===== config.mk =====
export PLATFORM = ihp-sg13g2
export DESIGN_NAME = axi_mem_loader
export DESIGN_NICKNAME = d
export VERILOG_FILES = /design/src/rtl/axi_mem_loader.sv
export SDC_FILE = /design/constraint.sdc
export NUM_CORES = 1
export LEC_CHECK = 0
export BUFFER_PORTS_ARGS = -buffer_cell sg13g2_buf_2
export CORE_MARGIN = 20
export CORE_UTILIZATION = 55
export CTS_BUF_LIST = sg13g2_buf_8
export CTS_CLUSTER_SIZE = 7
export DETAILED_ROUTE_END_ITERATION = 10
export MAX_ROUTING_LAYER = Metal4
export PLACE_DENSITY = 0.81
export RECOVER_POWER = 25
export SLEW_MARGIN = 20
export SYNTH_ARGS = -nofsm -noshare
export SYNTH_HDL_FRONTEND = slang
export SYNTH_SLANG_ARGS = --single-unit

===== constraint.sdc =====
create_clock -name clk -period 1.7 [get_ports clk]
set_clock_uncertainty 0.15 [all_clocks]
set_input_delay 0.34 -clock clk [delete_from_list [all_inputs] [get_ports clk]]
set_output_delay 0.34 -clock clk [all_outputs]
set_load 0.01 [all_outputs]

===== src/rtl/axi_mem_loader.sv =====
// axi_mem_loader: AXI4-Lite write-only slave that turns host writes into single-cycle memory word writes.
// Define AXI_MEM_LOADER_STRB_CHECK_EN to reject partial-strobe writes with SLVERR.
module axi_mem_loader #(
  parameter int          MEM_AW    = 9,
  parameter logic [31:0] BASE_ADDR = 32'h0000_0000
) (
  input  logic              clk,
  input  logic              reset,
  input  logic [31:0]       s_awaddr,
  input  logic              s_awvalid,
  output logic              s_awready,
  input  logic [31:0]       s_wdata,
  input  logic [3:0]        s_wstrb,
  input  logic              s_wvalid,
  output logic              s_wready,
  output logic [1:0]        s_bresp,
  output logic              s_bvalid,
  input  logic              s_bready,
  output logic              axi_mem_w,
  output logic [MEM_AW-1:0] axi_mem_addr,
  output logic [31:0]       axi_mem_data,
  output logic              busy
);
  typedef enum logic [1:0] {IDLE, WRITE, RESP} state_t;
  state_t state_q, state_d;
  logic aw_held_q, aw_held_d, w_held_q, w_held_d;
  logic [31:0] awaddr_q, awaddr_d, wdata_q, wdata_d, off;
  logic [3:0] wstrb_q, wstrb_d;
  logic aw_acc, w_acc, go, ok;
  logic awready_q, wready_q, bvalid_q, mem_w_q, busy_q;
  logic [1:0] bresp_q;
  logic [MEM_AW-1:0] mem_addr_q;
  logic [31:0] mem_data_q;
  always_comb begin
    aw_acc = s_awvalid && awready_q;
    w_acc = s_wvalid && wready_q;
    awaddr_d = aw_acc ? s_awaddr : awaddr_q;
    wdata_d = w_acc ? s_wdata : wdata_q;
    wstrb_d = w_acc ? s_wstrb : wstrb_q;
    go = (state_q == IDLE) && (aw_held_q || aw_acc) && (w_held_q || w_acc);
    aw_held_d = (state_q == WRITE) ? 1'b0 : aw_held_q || aw_acc;
    w_held_d = (state_q == WRITE) ? 1'b0 : w_held_q || w_acc;
    off = awaddr_d - BASE_ADDR;
`ifdef AXI_MEM_LOADER_STRB_CHECK_EN
    ok = (off[1:0] == 2'b00) && (off[31:MEM_AW+2] == '0) && (wstrb_d == 4'hF);
`else
    ok = (off[1:0] == 2'b00) && (off[31:MEM_AW+2] == '0);
`endif
    state_d = go ? WRITE :
              (state_q == WRITE) ? RESP :
              (state_q == RESP && s_bready) ? IDLE : state_q;
  end
  // Readies, bvalid and busy are derived from next state so every output stays registered.
  always_ff @(posedge clk) begin
    if (reset) begin
      state_q    <= IDLE;
      aw_held_q  <= 1'b0;
      w_held_q   <= 1'b0;
      awaddr_q   <= '0;
      wdata_q    <= '0;
      wstrb_q    <= '0;
      awready_q  <= 1'b0;
      wready_q   <= 1'b0;
      bvalid_q   <= 1'b0;
      bresp_q    <= 2'b00;
      mem_w_q    <= 1'b0;
      mem_addr_q <= '0;
      mem_data_q <= '0;
      busy_q     <= 1'b0;
    end else begin
      state_q    <= state_d;
      aw_held_q  <= aw_held_d;
      w_held_q   <= w_held_d;
      awaddr_q   <= awaddr_d;
      wdata_q    <= wdata_d;
      wstrb_q    <= wstrb_d;
      awready_q  <= (state_d == IDLE) && !aw_held_d;
      wready_q   <= (state_d == IDLE) && !w_held_d;
      bvalid_q   <= state_d == RESP;
      bresp_q    <= go ? (ok ? 2'b00 : 2'b10) : bresp_q;
      mem_w_q    <= go && ok;
      mem_addr_q <= (go && ok) ? off[MEM_AW+1:2] : mem_addr_q;
      mem_data_q <= (go && ok) ? wdata_d : mem_data_q;
      busy_q     <= (state_d != IDLE) || aw_held_d || w_held_d;
    end
  end
`ifndef AXI_MEM_LOADER_STRB_CHECK_EN
  logic unused_strb;
  assign unused_strb = ^wstrb_q;
`endif
  assign s_awready    = awready_q;
  assign s_wready     = wready_q;
  assign s_bvalid     = bvalid_q;
  assign s_bresp      = bresp_q;
  assign axi_mem_w    = mem_w_q;
  assign axi_mem_addr = mem_addr_q;
  assign axi_mem_data = mem_data_q;
  assign busy         = busy_q;
endmodule


===== ihp-sg13g2_excerpts/config.mk =====
# Some lines of ihp-sg13g2/config.mk
# The design's config.mk overrides what is set with ?=.
export DONT_USE_CELLS += \
sg13g2_lgcp_1 \
sg13g2_sighold \
sg13g2_slgcp_1 \
sg13g2_dfrbp_2
export IO_PLACER_V ?= Metal2
export IO_PLACER_H ?= Metal3
export CORE_MARGIN ?= 17.5
export PLACE_DENSITY ?= 0.65
export MIN_ROUTING_LAYER    ?= Metal2
export MAX_ROUTING_LAYER    ?= Metal5

===== ihp-sg13g2_excerpts/tech.lef =====
# Some lines of ihp-sg13g2/lef/sg13g2_tech.lef
LAYER Metal1
  TYPE ROUTING ;
  DIRECTION HORIZONTAL ;
  PITCH 0.42 ;
  WIDTH 0.16 ;
END Metal1
LAYER Metal2
  TYPE ROUTING ;
  DIRECTION VERTICAL ;
  PITCH 0.48 ;
  WIDTH 0.20 ;
END Metal2
LAYER Metal3
  TYPE ROUTING ;
  DIRECTION HORIZONTAL ;
  PITCH 0.42 ;
  WIDTH 0.20 ;
END Metal3
LAYER Metal4
  TYPE ROUTING ;
  DIRECTION VERTICAL ;
  PITCH 0.48 ;
  WIDTH 0.20 ;
END Metal4
LAYER Metal5
  TYPE ROUTING ;
  DIRECTION HORIZONTAL ;
  PITCH 0.42 ;
  WIDTH 0.20 ;
END Metal5
# Some lines of ihp-sg13g2/lef/sg13g2_stdcell.lef
SITE CoreSite
  CLASS CORE ;
  SIZE 0.48 BY 3.78 ;
END CoreSite

===== ihp-sg13g2_excerpts/setRC.tcl =====
# Some lines of ihp-sg13g2/setRC.tcl
# kohm/um and pF/um, for estimates until the routed wires are extracted.
set_layer_rc -layer Metal2 -resistance 2.53519E-03 -capacitance 1.69121E-04
set_layer_rc -layer Metal3 -resistance 1.54329E-03 -capacitance 1.82832E-04
set_layer_rc -layer Metal4 -resistance 6.31424E-04 -capacitance 1.66454E-04
set_layer_rc -layer Metal5 -resistance 6.84051E-04 -capacitance 8.57431E-05
set_wire_rc -signal -resistance 2.07259E-03 -capacitance 1.73072E-04
set_wire_rc -clock -resistance 2.48603E-03 -capacitance 1.44812E-04

===== ihp-sg13g2_excerpts/cells.lib =====
/* Excerpt of the cell library that the flow read, with its values unchanged. It holds, for a
   selection of cell families, the type with the most total area after synthesis (run 1). Some cells
   of the worst setup path after synthesis (run 1) are included. Some of that path's arcs have their
   delay table, in full. Other cells, attributes and tables are omitted. */
/* ihp-sg13g2/lib/sg13g2_stdcell_typ_1p20V_25C.lib */
library (sg13g2_stdcell_typ_1p20V_25C) {
  delay_model : table_lookup;
  capacitive_load_unit (1,pf);
  leakage_power_unit : "1pW";
  time_unit : "1ns";
  voltage_unit : "1V";
  input_threshold_pct_fall : 50;
  input_threshold_pct_rise : 50;
  nom_temperature : 25;
  nom_voltage : 1.2;
  output_threshold_pct_fall : 50;
  output_threshold_pct_rise : 50;
  slew_lower_threshold_pct_fall : 20;
  slew_lower_threshold_pct_rise : 20;
  slew_upper_threshold_pct_fall : 80;
  slew_upper_threshold_pct_rise : 80;
  operating_conditions (sg13g2_stdcell_typ_1p20V_25C) {
    process : 1;
    temperature : 25;
    voltage : 1.2;
  }
  lu_table_template (TIMING_DELAY_7x7ds1) {
    variable_1 : input_net_transition;
    variable_2 : total_output_net_capacitance;
  }
  cell (sg13g2_a21oi_1) {
    area : 9.072;
    cell_leakage_power : 114.477;
    pin (Y) {
      direction : "output";
      function : "!((A1*A2)+B1)";
      max_capacitance : 0.3;
    }
    pin (A1) {
      direction : "input";
      capacitance : 0.00301392;
      rise_capacitance : 0.00298592;
      fall_capacitance : 0.00304192;
    }
    pin (A2) {
      direction : "input";
      capacitance : 0.00304949;
      rise_capacitance : 0.00309582;
      fall_capacitance : 0.00300316;
    }
    pin (B1) {
      direction : "input";
      capacitance : 0.00287829;
      rise_capacitance : 0.0029488;
      fall_capacitance : 0.00280779;
    }
  }
  cell (sg13g2_and2_1) {
    area : 9.072;
    pin (X) {
      direction : "output";
      function : "(A*B)";
      max_capacitance : 0.3;
      timing () {
        related_pin : "A";
        timing_sense : positive_unate;
        timing_type : combinational;
        cell_rise (TIMING_DELAY_7x7ds1) {
          index_1 ("0.0186, 0.0966, 0.174, 0.3294, 0.6408, 1.263, 2.5074");
          index_2 ("0.001, 0.0234, 0.039, 0.0648, 0.108, 0.18, 0.3");
          values ( \
            "0.0662975, 0.135082, 0.178785, 0.250414, 0.370133, 0.569514, 0.901405", \
            "0.0984872, 0.168245, 0.211872, 0.283658, 0.403311, 0.603293, 0.934841", \
            "0.119611, 0.190195, 0.234048, 0.305842, 0.425474, 0.624939, 0.957404", \
            "0.149466, 0.222967, 0.266575, 0.337999, 0.457728, 0.657588, 0.989787", \
            "0.189275, 0.270038, 0.31354, 0.384691, 0.503639, 0.703789, 1.03538", \
            "0.24278, 0.336912, 0.380839, 0.4522, 0.570777, 0.769751, 1.10164", \
            "0.314294, 0.430414, 0.478318, 0.550556, 0.670703, 0.870141, 1.2022" \
          );
        }
      }
    }
    pin (A) {
      direction : "input";
      capacitance : 0.00254256;
      rise_capacitance : 0.00254437;
      fall_capacitance : 0.00254074;
    }
    pin (B) {
      direction : "input";
      capacitance : 0.00253612;
      rise_capacitance : 0.0025895;
      fall_capacitance : 0.00248274;
    }
  }
  cell (sg13g2_buf_4) {
    area : 14.5152;
    pin (X) {
      direction : "output";
      function : "A";
      max_capacitance : 1.2;
      timing () {
        related_pin : "A";
        timing_sense : positive_unate;
        timing_type : combinational;
        cell_rise (TIMING_DELAY_7x7ds1) {
          index_1 ("0.0186, 0.0966, 0.174, 0.3294, 0.6408, 1.263, 2.5074");
          index_2 ("0.001, 0.0936, 0.156, 0.2592, 0.432, 0.72, 1.2");
          values ( \
            "0.0708627, 0.146472, 0.190494, 0.262318, 0.382614, 0.582578, 0.915767", \
            "0.112562, 0.189354, 0.233147, 0.305124, 0.425221, 0.625319, 0.958699", \
            "0.142069, 0.221334, 0.264958, 0.336668, 0.456993, 0.657009, 0.989728", \
            "0.186016, 0.270647, 0.313167, 0.384914, 0.504516, 0.704125, 1.03711", \
            "0.250398, 0.343617, 0.387176, 0.458528, 0.576566, 0.774763, 1.10751", \
            "0.343592, 0.452729, 0.497676, 0.567669, 0.685707, 0.882699, 1.21466", \
            "0.476174, 0.609273, 0.659483, 0.731131, 0.84833, 1.04444, 1.3752" \
          );
        }
      }
    }
    pin (A) {
      direction : "input";
      capacitance : 0.00370215;
      rise_capacitance : 0.0038592;
      fall_capacitance : 0.00354511;
    }
  }
  cell (sg13g2_dfrbpq_1) {
    area : 48.9888;
    cell_leakage_power : 510.516;
    pin (Q) {
      direction : "output";
      function : "IQ";
      max_capacitance : 0.3;
    }
    pin (CLK) {
      direction : "input";
      capacitance : 0.00276968;
      rise_capacitance : 0.00296935;
      fall_capacitance : 0.00253673;
    }
    pin (D) {
      direction : "input";
      capacitance : 0.00141962;
      rise_capacitance : 0.00140953;
      fall_capacitance : 0.00142972;
    }
    pin (RESET_B) {
      direction : "input";
      capacitance : 0.00508666;
      rise_capacitance : 0.00509659;
      fall_capacitance : 0.00507838;
    }
    ff (IQ,IQN) {
      clear : "RESET_B'";
      clocked_on : "CLK";
      next_state : "D";
    }
  }
  cell (sg13g2_mux2_1) {
    area : 18.144;
    cell_leakage_power : 246.339;
    pin (X) {
      direction : "output";
      function : "(!S*A0)+(S*A1)";
      max_capacitance : 0.3;
    }
    pin (A0) {
      direction : "input";
      capacitance : 0.00278055;
      rise_capacitance : 0.00282301;
      fall_capacitance : 0.00273808;
    }
    pin (A1) {
      direction : "input";
      capacitance : 0.00288461;
      rise_capacitance : 0.0029269;
      fall_capacitance : 0.00284232;
    }
    pin (S) {
      direction : "input";
      capacitance : 0.00505031;
      rise_capacitance : 0.00509659;
      fall_capacitance : 0.00500403;
    }
  }
  cell (sg13g2_nand2_1) {
    area : 7.2576;
    cell_leakage_power : 81.2456;
    pin (Y) {
      direction : "output";
      function : "!(A*B)";
      max_capacitance : 0.3;
    }
    pin (A) {
      direction : "input";
      capacitance : 0.00288593;
      rise_capacitance : 0.00292764;
      fall_capacitance : 0.00284422;
    }
    pin (B) {
      direction : "input";
      capacitance : 0.00297812;
      rise_capacitance : 0.00309603;
      fall_capacitance : 0.0028602;
    }
  }
  cell (sg13g2_nor2_2) {
    area : 10.8864;
    pin (Y) {
      direction : "output";
      function : "!(A+B)";
      max_capacitance : 0.3;
      timing () {
        related_pin : "B";
        timing_sense : negative_unate;
        timing_type : combinational;
        cell_fall (TIMING_DELAY_7x7ds1) {
          index_1 ("0.0186, 0.0966, 0.174, 0.3294, 0.6408, 1.263, 2.5074");
          index_2 ("0.001, 0.0234, 0.039, 0.0648, 0.108, 0.18, 0.3");
          values ( \
            "0.0197571, 0.0476104, 0.0650549, 0.0937577, 0.141823, 0.221673, 0.354802", \
            "0.0386333, 0.0870498, 0.10944, 0.141944, 0.191559, 0.271936, 0.405015", \
            "0.0485818, 0.112864, 0.141504, 0.180362, 0.23623, 0.320312, 0.454285", \
            "0.060578, 0.150354, 0.188545, 0.239802, 0.308881, 0.40617, 0.549165", \
            "0.0757694, 0.202549, 0.257308, 0.327136, 0.420615, 0.5438, 0.714947", \
            "0.0931214, 0.270547, 0.349765, 0.451501, 0.580804, 0.751288, 0.973879", \
            "0.108972, 0.352664, 0.46555, 0.612956, 0.803258, 1.04346, 1.35258" \
          );
        }
      }
    }
    pin (A) {
      direction : "input";
      capacitance : 0.00580332;
      rise_capacitance : 0.0057576;
      fall_capacitance : 0.00584904;
    }
    pin (B) {
      direction : "input";
      capacitance : 0.00560432;
      rise_capacitance : 0.00575112;
      fall_capacitance : 0.00545751;
    }
  }
}

== Word-level counts from Yosys, hierarchy flattened ==
Index checks and enable logic that the tools add are counted.

* Register bits: 116
* Input bits: 73
* Output and inout port bits: 48
* Logic and storage cells: 44

* Eq/ne operators: 3
* Muxes and demuxes: 8
* Reduce and logical (&&, ||, !) cells: 20

{| class="wikitable"
|+ Operators by type and width
! operator !! count
|-
| $mux 32 || 2
|-
| $logic_not 21->1 || 1
|-
| $logic_and 1x1->1 || 9
|-
| $mux 2 || 4
|-
| $logic_not 2->1 || 3
|-
| $eq 2x2->1 const B || 2
|-
| $logic_or 1x1->1 || 4
|-
| $eq 2x1->1 const B || 1
|-
| $logic_not 1->1 || 2
|-
| $mux 1 || 2
|-
| $reduce_bool 2->1 || 1
|}

== Longest topological paths before layout ==
Gate-level depths: netlist (run 1).

* Depth after elaboration: 8
* Depth in mapped cells: 7
* Gate-level depth less buffers: 5

== Worst setup path after synthesis (run 1) ==
Ideal clock, no wire load.

* Path type: input to register
* Start: input port s_wvalid
* End: register mem_data_q[25], in the netlist axi_mem_data[25]
* Library setup time: 0.122 ns
* Data arrival time: 1.243 ns
* Data required time: 1.428 ns
* Path slack: 0.185 ns
* Stages: 7
* Path buffers: 2
* Path through: and2_1 -> buf_4 -> nor2_2 -> or4_1 -> nor2_2 -> buf_8 -> mux2_1

* Word-level cells in the longest chain between the ends: 4
* Elaborated cells on any way between the ends: 5
* Classes of those cells: 1 x mux; 4 x reduce/logical

{| class="wikitable"
|+ RTL lines
! what !! line !! RTL
|-
| from (decl) || 14 || <nowiki>input logic s_wvalid,</nowiki>
|-
| $logic_and 1x1->1 (*) || 36 || <nowiki>w_acc = s_wvalid && wready_q;</nowiki>
|-
| $logic_or 1x1->1 || 40 || <nowiki>go = (state_q == IDLE) && (aw_held_q || aw_acc) && (w_held_q || w_acc);</nowiki>
|-
| $logic_and 1x1->1 || 40 ||
|-
| $logic_and 1x1->1 || 83 || <nowiki>mem_data_q <= (go && ok) ? wdata_d : mem_data_q;</nowiki>
|-
| to (signal assigned) || 83 ||
|-
| to (decl) || 33 || <nowiki>logic [31:0] mem_data_q;</nowiki>
|}

Every way passes the cells marked *; elsewhere a longest branch is shown, timed or not.
A chain may end at the register's enable or synchronous reset.

== Worst setup path in the final report (run 1) ==
* Start: register awaddr_q[28]
* End: register mem_data_q[26], in the netlist axi_mem_data[26]

* Word-level cells in the longest chain between the ends: 4

{| class="wikitable"
|+ RTL lines
! what !! line !! RTL
|-
| from (decl) || 27 || <nowiki>logic [31:0] awaddr_q, awaddr_d, wdata_q, wdata_d, off;</nowiki>
|-
| from (signal assigned) || 74 || <nowiki>awaddr_q <= awaddr_d;</nowiki>
|-
| $mux 32 || 37 || <nowiki>awaddr_d = aw_acc ? s_awaddr : awaddr_q;</nowiki>
|-
| $logic_not 21->1 || 47 || <nowiki>ok = (off[1:0] == 2'b00) && (off[31:MEM_AW+2] == '0);</nowiki>
|-
| $logic_and 1x1->1 || 47 ||
|-
| $logic_and 1x1->1 || 83 ||
|}

No other way between the ends.

== Use of the excerpt's cells after synthesis (run 1) ==
{| class="wikitable"
|+ Cells by type
! cell type !! count !! total area (um^2)
|-
| dfrbpq_1 || 115 || 5633.7
|-
| nand2_1 || 132 || 958.0
|-
| mux2_1 || 41 || 743.9
|-
| a21oi_1 || 68 || 616.9
|-
| buf_4 || 2 || 29.0
|-
| and2_1 || 3 || 27.2
|-
| nor2_2 || 2 || 21.8
|-
| types not in the excerpt (16) || 104 || 990.6
|-
| total || 467 || 9021.2
|}

== Worst setup path after synthesis (run 1), arc by arc ==
Ideal clock, no wire load.

* Path type: input to register
* Input arrival: 0.3400 ns

{| class="wikitable"
|+ Arcs
! cell type !! timing arc !! edge in and out !! input slew (ns) !! output load (pF) !! cell delay (ns)
|-
| and2_1 || A -> X || rise -> rise || 0.0000 || 0.0039 || 0.0674
|-
| buf_4 || A -> X || rise -> rise || 0.0309 || 0.0219 || 0.0946
|-
| nor2_2 || B -> Y || rise -> fall || 0.0394 || 0.0081 || 0.0354
|-
| or4_1 || C -> X || fall -> fall || 0.0290 || 0.0170 || 0.2316
|-
| nor2_2 || A -> Y || fall -> rise || 0.0867 || 0.0399 || 0.1818
|-
| buf_8 || A -> X || rise -> rise || 0.1828 || 0.0510 || 0.1407
|-
| mux2_1 || S -> X || rise -> fall || 0.0452 || 0.0014 || 0.1513
|}

* Data arrival time: 1.2427 ns
* Data required time: 1.4281 ns
* Path slack: 0.1854 ns

==> results.sh, run 1 <==
export IMPL_worstSetupEndpointType="register"
export IMPL_n_fill_cell=669
export IMPL_grt_max_degree=17
export IMPL_rsz0062_at_grt="false"
export IMPL_violations="max-fanout violations"
export IMPL_avgSynthCellArea_um2=19.3
export IMPL_vdd_ir_drop_max_v=0.0161
export IMPL_holdBufCountCts=0
export IMPL_r2r_end="axi_mem_data[26]"
export IMPL_diodes=0
export IMPL_grt_pass1_wl_mm=27.9
export IMPL_outcome="complete, but fails checks"
export IMPL_power_uw=7260
export IMPL_final_min_clock_period_ns=1.48
export IMPL_yosys_top_cells_count="132 x nand2_1, 115 x dfrbpq_1, 68 x a21oi_1"
export IMPL_syn_inst=467
export IMPL_cts_sinks=115
export IMPL_post_route_drc_count=0
export IMPL_die_width_um=168
export IMPL_area_growth_pct=35.0
export IMPL_final_hold_viol_count=0
export IMPL_synth_area_top_cells="dfrbpq_1 62%, nand2_1 11%, mux2_1 8.2%, a21oi_1 6.8%, nor2b_1 4.4%"
export IMPL_nets=840
export IMPL_worst_pin_slew_ns=0.214
export IMPL_place_ws_ns=-0.0490
export IMPL_drt_wl_total_mm=17.5
export IMPL_yosysTopAreaCell="dfrbpq_1"
export IMPL_cp_required_ns=1.72
export IMPL_drv_fanout=1
export IMPL_synthDominantCellAreaShare_pct=62.4
export IMPL_maxCapViolCount=0
export IMPL_min_from="s_awaddr[15]"
export IMPL_drv_slew=0
export IMPL_dr_pass1_iters=4
export IMPL_post_cts_resized=0
export IMPL_post_drt_wl_per_cell_um=22.5
export IMPL_max_freq_mhz=674
export IMPL_arrival_ns=1.50
export IMPL_regArea_um2=5630
export IMPL_ys_warn_count=1
export IMPL_core_um2=15900
export IMPL_portBuffers=115
export IMPL_timing_rr_start="awaddr_q[28]"
export IMPL_cts_buffers=49
export IMPL_rows=33
export IMPL_gp_congestion=0.651
export IMPL_hold_end="awaddr_q[15]"
export IMPL_rrSetupSlack_ns=0.22
export IMPL_tap_cell_count=0
export IMPL_cp_start_kind="register"
export IMPL_hold_depth=3
export IMPL_max_slew_margin_pct=91.5
export IMPL_post_route_period_util_pct=87.3
export IMPL_ys_ff_latch=115
export IMPL_die_h_um=168
export IMPL_synthesis_area_um2=9020
export IMPL_grt_overflow=0
export IMPL_first_global_vias=4291
export IMPL_ys_dominant_reg_cell="dfrbpq_1"
export IMPL_antenna_found_initial=0
export IMPL_post_drt_via_cell_ratio=5.09
export IMPL_p_per_area_nw_per_um2=596
export IMPL_vias=3963
export IMPL_cts_tree="built"
export IMPL_r2r_cells=7
export IMPL_setup_viol=0
export IMPL_drive_gt1_share_pct=18.8
export IMPL_clk_latency_ns=0.29
export IMPL_multi_input_area_um2=3050
export IMPL_yosysMostFrequentCell="nand2_1"
export IMPL_detail_route_antenna_nets=0
export IMPL_ys_types=23
export IMPL_synth_seq_area_share_pct=62.4
export IMPL_postCtsSetupBuffers=0
export IMPL_leakage_uw=0.315
export IMPL_hp_class="input port to register"
export IMPL_root_buffer="buf_8"
export IMPL_die_area_um2=28200
export IMPL_clk_path_buf_depth=3
export IMPL_cp_max_fo=7
export IMPL_critical_path_class="register to register"
export IMPL_first_iter_violations=208
export IMPL_clk_transition_reported_paths_ns=0.02
export IMPL_h_tree_depth=5
export IMPL_track_usage_pct=12.0
export IMPL_hpwl_mm=13.3
export IMPL_initial_core_util_pct=56.6
export IMPL_worst_slack_ns=0.216
export IMPL_ios=121
cell type report:
class / count / area share (%)
clock inverter: 13 / 0.581
clock buffer: 49 / 9.49
tie: 116 / 6.91
multi-input combinational: 316 / 25.0
sequential: 115 / 46.2
inverter: 2 / 0.0894
timing repair buffer: 167 / 11.6
worst max path at each step:
stage | from | endpoint | slack [ns] | cells after the start
finish | awaddr_q[28] | axi_mem_data[26] | 0.22 | 7
global route | awaddr_q[28] | axi_mem_data[2] | 0.10 | 7
CTS | awaddr_q[28] | axi_mem_data[2] | 0.20 | 7
detailed placement | s_awaddr[26] | axi_mem_data[26] | -0.05 | 8
global placement | s_awaddr[26] | axi_mem_data[15] | -0.007 | 8
floorplan | s_wvalid | axi_mem_data[25] | 0.19 | 7
cell families after synthesis:
family	count (synthesis)	synth area share [%]
and+or+nand+nor	205	18.5
AOI/OAI and AO/OA	70	7.10
buffers and inverters	34	3.58
DFF	115	62.4
other	2	0.161
muxes	41	8.25
critical path, cell delays in order (launching register included):
cell	delay [ns]
dfrbpq_1	0.18
nor4_1	0.18
and4_1	0.19
a22oi_1	0.11
nor2_2	0.10
buf_8	0.11
buf_2	0.15
mux2_1	0.19
state kept, by name, indices dropped and copies added (netlist names):
signal,cells
awaddr_q,32
s_bvalid,1
s_bresp,1
wdata_q,32
busy,1
state_q,2
axi_mem_addr,9
axi_mem_w,1
w_held_q,1
s_awready,1
aw_held_q,1
axi_mem_data,32
s_wready,1
stage by stage:
step	setup TNS (ns)	hold WS, ns	util [%]	area [um2]	cells
3_3_place_gp	-0.0460	0.0999	69.1	11000	716
6_report	0	0.0754	76.5	12200	778
2_1_floorplan	0	0.0884	-	9850	581
5_1_grt	0	0.0640	76.5	12200	778
4_1_cts	0	0.0671	76.8	12200	778
3_5_place_dp	-0.975	0.110	69.1	11000	716
power by group:
part	switching [uW]	internal (uW)	total (uW)
clock network	968	2120	3090
registers	25.5	3800	3820
logic	201	139	340
total	1190	6060	7260
metal layers:
layer / part of all wire [%] / GRT usage, % / vias to the layer above / routed length (um)
Metal5: 0 / - / - / 0
Metal3: 42 / 12.8 / 32 / 7370
Metal4: 0.96 / 0 / 0 / 169
Metal1: - / - / 2146 / -
Metal2: 57 / 23.1 / 1785 / 9990
cells in the final DEF (no fill, tap or decap), drive strengths merged:
cell and n:
and2 3, nand3 1, a22oi 1, a21oi 68, nand2 132, and4 2
or4 1, nor4 12, tielo 1, nand2b 1, inv 15, a21o 1
mux2 41, tiehi 115, nor2 4, nor2b 44, nor3 3, dfrbpq 115
and3 2, buf 216
(Power assumes the default switching activity.)
==> inputs of run 2 (changes only) <==
- MAX_ROUTING_LAYER: Metal4 -> default
- PLACE_DENSITY: 0.81 -> 0.9
==> run 2 against run 1 <==
Effect of this change:
- sequential power hardly changed
- the run still ends with max-fanout violations unresolved
- flip-flop and latch count stayed put
- cell count is 0.39% higher
- critical endpoint is now axi_mem_addr[7]
- critical path type unchanged
==> results.sh, run 2 (synthesized netlist as in run 1, its figures left out) <==
export IMPL_p_per_area_nw_per_um2=593
export IMPL_grt_max_degree=17
export IMPL_clk_transition_reported_paths_ns=0.02
export IMPL_worst_pin_slew_ns=0.219
export IMPL_post_drt_wl_per_cell_um=23.1
export IMPL_vdd_ir_drop_max_v=0.0103
export IMPL_die_h_um=168
export IMPL_post_place_cells=719
export IMPL_crit_chain="nor4_1, and4_1, a22oi_1, nor2_2, buf_1, buf_8, mux2_1"
export IMPL_layout_common_cells="132 x nand2_1, 115 x dfrbpq_1, 115 x tiehi, 87 x buf_2, 77 x buf_1"
export IMPL_diodes=0
export IMPL_clk_path_buf_depth=3
export IMPL_cts_tree="built"
export IMPL_final_util_pct=76.8
export IMPL_post_route_drc_count=0
export IMPL_slowest_stage="nor4_1"
export IMPL_drt_wl_total_mm=18.1
export IMPL_holdBufCountCts=0
export IMPL_final_hold_viol_count=0
export IMPL_maxCapViolCount=0
export IMPL_grt_pass1_wl_mm=28.8
export IMPL_nets=843
export IMPL_vias=3980
export IMPL_cts_buffers=49
export IMPL_place_ws_ns=-0.0281
export IMPL_grt_overflow=0
export IMPL_final_min_clock_period_ns=1.53
export IMPL_cp_max_fo=8
export IMPL_clk_latency_ns=0.30
export IMPL_first_global_vias=4286
export IMPL_cts_sinks=115
export IMPL_die_area_um2=28200
export IMPL_critical_path_class="register to register"
export IMPL_ios=121
export IMPL_drv_fanout=1
export IMPL_setup_viol=0
export IMPL_leakage_uw=0.314
export IMPL_die_width_um=168
export IMPL_post_route_period_util_pct=90.2
export IMPL_worst_slack_ns=0.167
export IMPL_first_iter_violations=164
export IMPL_antenna_found_initial=0
export IMPL_detail_route_antenna_nets=0
export IMPL_cp_required_ns=1.72
export IMPL_post_cts_resized=0
export IMPL_worstSetupEndpointType="register"
export IMPL_mostFrequentLayoutCell="nand2_1"
export IMPL_hp_class="input port to register"
export IMPL_max_slew_margin_pct=91.3
export IMPL_root_buffer="buf_8"
export IMPL_gp_congestion=0.563
export IMPL_cp_start_kind="register"
export IMPL_post_drt_via_cell_ratio=5.10
export IMPL_stdcell_count=781
export IMPL_dr_pass1_iters=4
export IMPL_drive_gt1_share_pct=18.4
export IMPL_track_usage_pct=9.00
export IMPL_violations="max-fanout violations"
export IMPL_arrival_ns=1.55
export IMPL_portBuffers=115
export IMPL_core_um2=15900
export IMPL_placed_cell_area_um2=11100
export IMPL_tap_cell_count=0
export IMPL_max_stage_delay_ns=0.20
export IMPL_h_tree_depth=5
export IMPL_rows=33
export IMPL_hpwl_mm=13.8
export IMPL_rsz0062_at_grt="false"
export IMPL_initial_core_util_pct=56.6
export IMPL_area_growth_pct=35.6
export IMPL_postCtsSetupBuffers=0
export IMPL_outcome="complete, but fails checks"
export IMPL_drv_slew=0
export IMPL_max_freq_mhz=652
export IMPL_fin_area_um2=12200
## run 2: cell count changes in the layout (fill, tap and decap cells not counted), sizes merged
| cell | previous run | this run |
|---|---|---|
| buf | 216 | 219 |
## run 2: stage by stage
stage / hold WS [ns] / total power [uW] / TNS [ns]
final: 0.0759 / 7260 / 0
after CTS: 0.0658 / 7270 / 0
after floorplan: 0.0884 / 4040 / 0
after detailed placement: 0.115 / 4190 / -0.292
after global placement: 0.105 / 4170 / 0
after global routing: 0.0508 / 7470 / 0
## run 2: power breakdown
part | switching, uW | internal [uW]
Clock | 962 | 2120
Combinational | 206 | 142
Sequential | 26.5 | 3800
Total | 1190 | 6060
## run 2: routing by layer
metal   track usage (%)  vias up  wire length [um]
Metal5                0        -                 2
Metal4                0        2               219
Metal3             13.3       50              7590
Metal2             24.0     1780             10200
Metal1                -     2148                 -
## run 2: area by class of cell
type                    count  area, um2
clock buffers              49       1160
flip-flops and latches    115       5630
repair buffers            170       1470
clock inverters            13       70.8
fillers                   664       3690
inverters                   2       10.9
tie cells                 116        842
multi-input cells         316       3050
## run 2: worst paths after layout
path	startpoint	endpoint	slack [ns]	cells past startpoint
max reg2reg	awaddr_q[31]	axi_mem_addr[7]	0.17	7
min reg2reg	w_held_q	s_wready	0.12	1
max	awaddr_q[31]	axi_mem_addr[7]	0.17	7
min	s_awaddr[29]	awaddr_q[29]	0.08	3
## run 2: critical path, delay by kind of cell, from the launching register on
family,cells,cell delay (ns)
compound gates,1,0.10
buf+inv,2,0.27
flops,1,0.18
mux,1,0.16
simple gates,3,0.54
==> inputs of run 3 (changes only) <==
- MAX_ROUTING_LAYER: default -> Metal4
==> run 3 against run 2 <==
Effect of this change:
- largest cell class unchanged
- clock power is essentially flat
- design area is essentially flat
- cell count stayed put
- the flow still finishes with violations (max-fanout violations)
- non-clock buffer count unchanged
- critical endpoint unchanged
- die area is the same
- total power hardly changed
- clock-buffer cell count unchanged
- sequential power about the same
- register-to-register slack about the same
- highest routed layer is now Metal4
- largest power group unchanged
- critical path type unchanged
==> results.sh, run 3 (synthesized netlist as in run 1, its figures left out) <==
export IMPL_outcome="complete, but fails checks"
export IMPL_violations="max-fanout violations"
export IMPL_drv_slew=0
export IMPL_wl_metal3_mm=7.55
export IMPL_track_usage_pct=12.5
export IMPL_worstSetupEndpointType="register"
export IMPL_hp_class="input port to register"
export IMPL_clk_path_buf_depth=3
export IMPL_setup_viol=0
export IMPL_leakage_uw=0.315
export IMPL_slowest_stage="nor4_1"
export IMPL_detail_route_antenna_nets=0
export IMPL_rsz0062_at_grt="false"
export IMPL_vdd_ir_drop_max_v=0.0102
export IMPL_holdBufCountCts=0
export IMPL_cp_num_buf_inv=2
export IMPL_post_drt_wl_per_cell_um=23.0
export IMPL_drv_fanout=1
export IMPL_post_cts_resized=0
export IMPL_die_area_um2=28200
export IMPL_postCtsSetupBuffers=0
export IMPL_post_route_period_util_pct=90.4
export IMPL_h_tree_depth=5
export IMPL_grt_overflow=0
export IMPL_final_hold_viol_count=0
export IMPL_vias=3974
export IMPL_cts_sinks=115
export IMPL_cp_max_fo=8
export IMPL_dr_pass1_iters=4
export IMPL_die_width_um=168
export IMPL_root_buffer="buf_8"
export IMPL_fin_area_um2=12200
export IMPL_worst_pin_slew_ns=0.225
export IMPL_portBuffers=115
export IMPL_diodes=0
export IMPL_cpLargestDelayFamily="simple AND/OR/NAND/NOR gates"
export IMPL_tap_cell_count=0
export IMPL_first_iter_violations=167
export IMPL_critical_path_class="register to register"
export IMPL_drt_wl_total_mm=18.0
export IMPL_placed_cell_area_um2=11100
export IMPL_drive_gt1_share_pct=18.3
export IMPL_dr_wl_metal4_um=382
export IMPL_cts_tree="built"
export IMPL_cp_start_kind="register"
export IMPL_first_global_vias=4311
export IMPL_post_route_drc_count=0
export IMPL_hpwl_mm=13.8
export IMPL_crit_chain="nor4_1, and4_1, a22oi_1, nor2_2, buf_1, buf_8, mux2_1"
export IMPL_final_min_clock_period_ns=1.54
export IMPL_initial_core_util_pct=56.6
export IMPL_antenna_found_initial=0
export IMPL_n_fill_cell=664
export IMPL_rows=33
export IMPL_maxCapViolCount=0
export IMPL_mostFrequentLayoutCell="nand2_1"
export IMPL_die_h_um=168
export IMPL_cp_required_ns=1.72
export IMPL_grt_max_degree=17
export IMPL_nets=843
export IMPL_area_growth_pct=35.6
export IMPL_ios=121
export IMPL_layout_common_cells="132 x nand2_1, 115 x dfrbpq_1, 115 x tiehi, 86 x buf_2, 78 x buf_1"
export IMPL_clk_transition_reported_paths_ns=0.02
export IMPL_grt_pass1_wl_mm=28.9
export IMPL_routedLengthmetal2_mm=10.0
export IMPL_post_drt_via_cell_ratio=5.09
export IMPL_arrival_ns=1.56
export IMPL_core_um2=15900
export IMPL_cts_buffers=49
export IMPL_clk_latency_ns=0.29
export IMPL_max_stage_delay_ns=0.21
export IMPL_p_per_area_nw_per_um2=593
export IMPL_max_slew_margin_pct=91.0
export IMPL_max_freq_mhz=651
export IMPL_gp_congestion=0.702
export IMPL_whs_ns=0.0780
run 3: cell count changes in the layout (fill, tap and decap cells not counted):
| cell | before | now |
|---|---|---|
| buf_1 | 77 | 78 |
| buf_2 | 87 | 86 |
run 3: path summary, 6_finish.rpt:
check               startpoint               to  slack, ns  cells past startpoint
setup / recovery  awaddr_q[31]  axi_mem_addr[7]       0.16                      7
hold / removal    s_awaddr[29]     awaddr_q[29]       0.08                      3
setup reg to reg  awaddr_q[31]  axi_mem_addr[7]       0.16                      7
hold reg to reg       w_held_q         s_wready       0.12                      1
run 3: area by class of cell:
cell class / instances / area (um2) / share of cell area, %
inverter: 2 / 10.9 / 0.0890
multi-input combinational: 316 / 3050 / 24.9
sequential: 115 / 5630 / 46.1
clock inverter: 13 / 70.8 / 0.578
timing repair buffer: 170 / 1470 / 12.0
clock buffer: 49 / 1160 / 9.45
tie: 116 / 842 / 6.88
run 3: worst register-to-register path, delay by kind of cell (launching register included):
family,cells,stage delay (ns)
AOI/OAI and AO/OA,1,0.10
buffers and inverters,2,0.27
DFF,1,0.18
muxes,1,0.16
and+or+nand+nor,3,0.55
run 3: where the power goes:
part	internal, uW	switching (uW)
Sequential	3800	26.9
Combinational	142	206
Clock	2120	955
Total	6060	1190
run 3: layer usage:
layer | GRT usage, % | share of wire (%) | vias to the layer above
Metal1 | - | - | 2148
Metal2 | 24.0 | 56 | 1768
Metal3 | 13.4 | 42 | 58
Metal4 | 0 | 2.1 | 0
Metal5 | - | 0 | -
run 3: per-stage QoR:
stage	utilization (%)	instances	total power (uW)	setup WS [ns]	setup TNS [ns]
global route	76.8	781	7470	0.0687	0
finish	76.8	781	7250	0.164	0
floorplan	-	581	4040	0.185	0
CTS	77.1	781	7270	0.181	0
detailed placement	69.4	719	4190	-0.0281	-0.292
global placement	69.4	719	4170	0.0123	0
